## src/rtl/ms_beat_sequencer_pkg.sv

```systemverilog
// Shared definitions for the main-store beat sequencer: beat state encoding
// and the digit positions that derive from the beat length.
package ms_beat_sequencer_pkg;

   typedef enum logic {
      ST_SCAN   = 1'b0,
      ST_ACTION = 1'b1
   } beat_state_t;

   function automatic int beat_len(input int instr_bits, input int flyback_time);
      return instr_bits + flyback_time;
   endfunction

   // The write strobe sits on the final digit of the beat.
   function automatic int xtb_digit(input int blen);
      return blen - 1;
   endfunction

   // The acknowledge leads the boundary by one digit so the CPU can react in time.
   function automatic int ack_digit(input int blen);
      return blen - 2;
   endfunction

   function automatic int digit_width(input int range_n);
      return (range_n <= 2) ? 1 : $clog2(range_n);
   endfunction

endpackage

```

## src/rtl/ms_digit_counter.sv

```systemverilog
// Mod-BEAT_LEN digit counter; flags the first digit (beat boundary decision)
// and the last digit (store write strobe) of every beat.
module ms_digit_counter
   import ms_beat_sequencer_pkg::*;
#(
   parameter int BEAT_LEN = 24,
   parameter int DW       = 5
) (
   input  logic          clk,
   input  logic          rst_n,
   output logic [DW-1:0] digit,
   output logic          first_digit,
   output logic          last_digit
);

   localparam logic [DW-1:0] LAST = DW'(xtb_digit(BEAT_LEN));

   always_ff @(posedge clk or negedge rst_n) begin
      if (!rst_n) begin
         digit <= '0;
      end else if (digit == LAST) begin
         digit <= '0;
      end else begin
         digit <= digit + DW'(1);
      end
   end

   assign first_digit = (digit == '0);
   assign last_digit  = (digit == LAST);

endmodule

```

## src/rtl/ms_beat_sequencer.sv

```systemverilog
// Beat-level arbiter for the serial main store: grants each beat to a CPU
// access or to regeneration of the next line, and drives store control.
module ms_beat_sequencer
   import ms_beat_sequencer_pkg::*;
#(
   parameter int INSTR_BITS      = 20,
   parameter int INSTR_ADDR_BITS = 10,
   parameter int FLYBACK_TIME    = 4,
   parameter int MAX_ACTION_RUN  = 3
) (
   input  logic                       w_DPG,
   input  logic                       w_RST_N,
   input  logic                       w_CPU_REQ,
   input  logic [INSTR_ADDR_BITS-1:0] b_CPU_ADDR,
   input  logic                       w_CPU_WR,
   input  logic                       w_STOP,
   output logic [INSTR_ADDR_BITS-1:0] b_MS_ADDR,
   output logic                       w_XTB,
   output logic                       w_MS_ZERO,
   output logic                       w_CPU_ACK,
   output logic                       w_CPU_RD_WIN,
   output logic                       w_BEAT_START,
   output logic                       w_ACTION
);

   localparam int BEAT_LEN = beat_len(INSTR_BITS, FLYBACK_TIME);
   localparam int DW       = digit_width(BEAT_LEN);
   localparam int RW       = digit_width(MAX_ACTION_RUN + 1);
   localparam int AW       = INSTR_ADDR_BITS;

   localparam logic [DW-1:0] ACK_D   = DW'(ack_digit(BEAT_LEN));
   localparam logic [DW-1:0] RD_LO   = DW'(1);
   localparam logic [DW-1:0] RD_HI   = DW'(INSTR_BITS);
   localparam logic [RW-1:0] RUN_MAX = RW'(MAX_ACTION_RUN);

   // Handshake: the CPU holds w_CPU_REQ with stable b_CPU_ADDR/w_CPU_WR until
   // w_CPU_ACK pulses; each ACK pulse completes exactly one access beat.

   logic [DW-1:0] digit;
   logic          boundary;
   logic          last_digit;

   beat_state_t   state;
   beat_state_t   nxt_state;
   logic          first_beat;
   logic          wr_lat;
   logic          nxt_wr;
   logic          grant;
   logic [RW-1:0] run_cnt;
   logic [AW-1:0] regen_addr;
   logic [AW-1:0] regen_nxt;

   ms_digit_counter #(
      .BEAT_LEN (BEAT_LEN),
      .DW       (DW)
   ) u_digit_counter (
      .clk         (w_DPG),
      .rst_n       (w_RST_N),
      .digit       (digit),
      .first_digit (boundary),
      .last_digit  (last_digit)
   );

   // Outputs are decoded from the counter one digit ahead, so the boundary
   // decision is taken on the edge that ends the previous beat's last digit.
   always_comb begin
      regen_nxt = regen_addr;
      nxt_state = state;
      nxt_wr    = wr_lat;
      grant     = 1'b0;
      if (boundary) begin
         if (!first_beat && state == ST_SCAN) begin
            regen_nxt = regen_addr + AW'(1);
         end
         grant     = !first_beat && w_CPU_REQ && !w_STOP && (run_cnt < RUN_MAX);
         nxt_state = grant ? ST_ACTION : ST_SCAN;
         nxt_wr    = grant && w_CPU_WR;
      end
   end

   always_ff @(posedge w_DPG or negedge w_RST_N) begin
      if (!w_RST_N) begin
         state        <= ST_SCAN;
         first_beat   <= 1'b1;
         wr_lat       <= 1'b0;
         run_cnt      <= '0;
         regen_addr   <= '0;
         b_MS_ADDR    <= '0;
         w_XTB        <= 1'b0;
         w_MS_ZERO    <= 1'b0;
         w_CPU_ACK    <= 1'b0;
         w_CPU_RD_WIN <= 1'b0;
         w_BEAT_START <= 1'b0;
         w_ACTION     <= 1'b0;
      end else begin
         if (boundary) begin
            state      <= nxt_state;
            wr_lat     <= nxt_wr;
            first_beat <= 1'b0;
            regen_addr <= regen_nxt;
            run_cnt    <= grant ? run_cnt + RW'(1) : '0;
            b_MS_ADDR  <= grant ? b_CPU_ADDR : regen_nxt;
         end
         w_BEAT_START <= boundary;
         w_XTB        <= last_digit;
         w_ACTION     <= (nxt_state == ST_ACTION);
         w_MS_ZERO    <= (nxt_state == ST_ACTION) && nxt_wr;
         w_CPU_ACK    <= (nxt_state == ST_ACTION) && (digit == ACK_D);
         w_CPU_RD_WIN <= (nxt_state == ST_ACTION) && !nxt_wr &&
                         (digit >= RD_LO) && (digit <= RD_HI);
      end
   end

endmodule

```

## config.mk

```make
export PLATFORM = asap7
export DESIGN_NAME = ms_beat_sequencer
export DESIGN_NICKNAME = d
export VERILOG_FILES = /design/src/rtl/ms_beat_sequencer_pkg.sv /design/src/rtl/ms_digit_counter.sv /design/src/rtl/ms_beat_sequencer.sv
export SDC_FILE = /design/constraint.sdc
export NUM_CORES = 1
export LEC_CHECK = 0
export ABC_AREA = 1
export ABC_CLOCK_PERIOD_IN_PS = 380
export BUFFER_PORTS_ARGS = -buffer_cell BUFx2_ASAP7_75t_R
export CAP_MARGIN = 40
export CORE_MARGIN = 1
export CORE_UTILIZATION = 44
export CORNER = BC
export DETAILED_ROUTE_END_ITERATION = 6
export PLACE_DENSITY = 0.66
export SKIP_LAST_GASP = 1
export SLEW_MARGIN = 20
export SYNTH_ARGS = -nofsm -noshare
export SYNTH_HDL_FRONTEND = slang
export SYNTH_SLANG_ARGS = --single-unit
```

## constraint.sdc

```tcl
# times in ps, capacitances in fF
create_clock -name w_DPG -period 380 [get_ports w_DPG]
set_input_delay 76 -clock w_DPG [delete_from_list [all_inputs] [get_ports w_DPG]]
set_output_delay 76 -clock w_DPG [all_outputs]
set_load 1 [all_outputs]
```

==> flow_summary_export.csv <==
group,metric,value,unit
timing,finalMaxSlewViolations,0,
setup_path,endpoint_kind,"flip-flop",
cts,clockBufferDepth,2,
detailed_routing,postRouteAntennaNets,0,
cts,htree_levels,2,
cts,root_buffer,"BUFx2",
setup_path,max_stage_delay,62,ps
timing,fmax,3.99,GHz
layout,drive_above_1_share,0.272,
synth,synth_top_flop_cell,"DFFASRHQNx1",
synth,yosys_register_bits,36,
synth,synth_most_common_cell,"DFFASRHQNx1",
setup_path,worst_setup_path_start_kind,"flip-flop",
synth,synth_area_leaders,"DFFASRHQNx1 49%, NAND2x1 6.0%, NOR2x1 6.0%",
timing,worstMarginPinSlew,117,ps
timing,finalClockSkew,3.24,ps
pwr,power_density,6280,nW/um^2
cts,clk_pin_slew,25,ps
synth,yosys-top-cells-count,"36 x DFFASRHQNx1, 31 x INVx1, 19 x NAND2x1, 19 x NOR2x1, 14 x OAI21x1",
detailed_routing,vias,1644,
placement,globalplace.congestion,0.512,
layout,area_delta_synth_final,20.6,%
layout,stdcell_area,33.7,sq um
synth,synth_cell_types,28,
timing,fin_crit_sh,0.660,
detailed_routing,first_pass_iters,2,
timing,tns,0,ps
setup_path,slowest_stage,"DFFASRHQNx1",
synth,yosysSeqAreaShare,0.489,
layout,fin_cells,315,
floorplan,rows,29,
layout,utilization,0.545,
run,drv_cap,0,
timing,layout_min_cycle_time,251,ps
floorplan,dieArea,99.3,sq um
global_route,grt_pass1_wl,710,um
timing,relSlewSlack,0.635,
floorplan,die_y,9.96,um
pwr,cellLeakagePower,15.7,nW
floorplan,die_w,9.96,um
cts,cts_setup_buffers,0,
timing,rsz0062_at_grt,"false",
synth,async_flop_share,1.00,
detailed_routing,wl_per_cell,1.33,um
cts,cts_tree,"done",
timing,whs,41.8,ps
synth,yosys_warnings,1,
placement,place_area,32.9,sq um
synth,synth_top_area_cell,"DFFASRHQNx1",
placement,dpl.cell_count,307,
synth,syn_area_per_cell,0.148,sq um
detailed_routing,wl_m3,190,um
detailed_routing,m2_length,176,um
global_route,grt_pass1_vias,1558,
cts,numCtsBuffers,5,
setup_path,crit_fanout,22,
detailed_routing,drc,0,
cts,cts_resized,0,
synth,synth_top_area_share,0.489,
global_route,grt_max_degree,37,
timing,finalHoldViolCount,0,
synth,postSynthCellCount,189,
pwr,peakVddDrop,1.32,mV
detailed_routing,dr.first_iter.drc_count,22,
global_route,track_usage,0.0561,
cts,ctsHoldBuffers,0,
placement,dp_hpwl,321,um
cts,cts_num_sinks,36,
setup_path,worst_ep_required_time,406,ps
global_route,grt-ovfl-total,0,
setup_path,crit_chain,"NAND2x2 > NOR2x2 > NAND2x2 > INVx2 > NOR2x1 > AOI21x1 > INVx2 > AND2x4",
floorplan,core-area,61.7,sq um
synth,syn_area,27.9,sq um
detailed_routing,totalWireLength,418,um
layout,nFillCells,347,
cts,insertion_delay,38,ps
timing,setup_viol,0,
detailed_routing,route.m4.wl,37,um
layout,diodes,0,
layout,finalNetCount,271,
floorplan,io_pins,31,
detailed_routing,via_per_inst,5.22,
floorplan,initial_core_util,0.452,
outcome,status,"finished clean",
setup_path,path_class,"reg -> reg",
min_path,hp-class,"reg -> reg",
setup_path,arrival,277,ps
placement,numPortBuffers,30,
==> per-layer routing <==
metal	up-vias	share of wire	GRT usage
M7	-	0	0
M4	17	0.089	0.0279
M1	678	-	-
M3	58	0.45	0.102
M6	0	0	0
M5	0	0.031	0.0197
M2	891	0.42	0.127
==> worst paths after layout <==
check / from / end / slack (ps) / cells past startpoint
worst max-delay path: u_digit_counter.digit[0]$_DFF_PN0_ / w_MS_ZERO$_DFF_PN0_ / 129 / 8
worst min-delay path: regen_addr[2]$_DFFE_PN0P_ / regen_addr[2]$_DFFE_PN0P_ / 42 / 1
worst max register to register: u_digit_counter.digit[0]$_DFF_PN0_ / w_MS_ZERO$_DFF_PN0_ / 129 / 8
worst min register to register: regen_addr[2]$_DFFE_PN0P_ / regen_addr[2]$_DFFE_PN0P_ / 42 / 1
max in group asynchronous: w_RST_N / first_beat$_DFFE_PN1P_ / 275 / 1
min in group asynchronous: w_RST_N / w_CPU_RD_WIN$_DFF_PN0_ / 55 / 1
==> stage by stage <==
| step | worst slack, ps | power, mW |
|---|---|---|
| 6_report | 129 | 0.211 |
| 5_1_grt | 119 | 0.219 |
| 4_1_cts | 128 | 0.214 |
| 3_5_place_dp | 132 | 0.126 |
| 3_3_place_gp | 134 | 0.126 |
| 2_1_floorplan | 188 | 0.116 |
==> worst max-delay path: cells and delay by family, from the launching register on <==
family | cells | cell delay (ps)
AO/OA/AOI/OAI | 1 | 11
buffers and inverters | 2 | 61
flip-flops | 1 | 62
AND/OR/NAND/NOR | 5 | 99
==> layout make-up <==
| class | instances | area (sq um) | area share |
|---|---|---|---|
| inverters | 35 | 1.62 | 0.0481 |
| tie cells | 36 | 1.57 | 0.0468 |
| repair buffers | 30 | 2.19 | 0.0650 |
| multi-input cells | 112 | 12.2 | 0.362 |
| clock inverters | 1 | 0.0729 | 0.00217 |
| flip-flops and latches | 36 | 13.6 | 0.406 |
| well taps | 58 | 1.69 | 0.0503 |
| clock buffers | 7 | 0.671 | 0.0199 |
==> registers in the layout, summed over array words and instances, names as in the netlist <==
| signal | flops |
|---|---|
| regen_addr | 10 |
| w_ACTION | 1 |
| wr_lat | 1 |
| first_beat | 1 |
| u_digit_counter.digit | 5 |
| w_XTB | 1 |
| run_cnt | 2 |
| w_CPU_RD_WIN | 1 |
| w_MS_ZERO | 1 |
| b_MS_ADDR | 10 |
| w_BEAT_START | 1 |
| w_CPU_ACK | 1 |
| state | 1 |
==> placed cells by master (no fill, tap or decap), types with 2 or more instances in the layout <==
master / count
DFFASRHQNx1: 36
TIEHIx1: 36
BUFx2: 36
INVx1: 31
NOR2x1: 19
NAND2x1: 19
OAI21x1: 14
AOI21x1: 11
AND2x2: 10
AO21x1: 6
XOR2x2: 6
NAND2x2: 4
NAND3x1: 4
INVx2: 3
AND3x1: 3
AOI22x1: 3
NOR2x2: 2
AND2x4: 2
AO22x1: 2
==> power by group <==
part	leakage (nW)	internal [mW]	switching [mW]	total, mW
Clock	0.538	0.0402	0.0476	0.0878
Combinational	11.4	0.0108	0.0161	0.0270
Sequential	3.83	0.0937	0.00269	0.0964
==> cell families after synthesis <==
kind of cell	Yosys count	share of synthesized area
simple gates	67	0.240
flops	36	0.489
buf+inv	40	0.0726
compound gates	38	0.156
xor+xnor	7	0.0402
other cells	1	0.00157
Power figures use the tool's default switching activity.
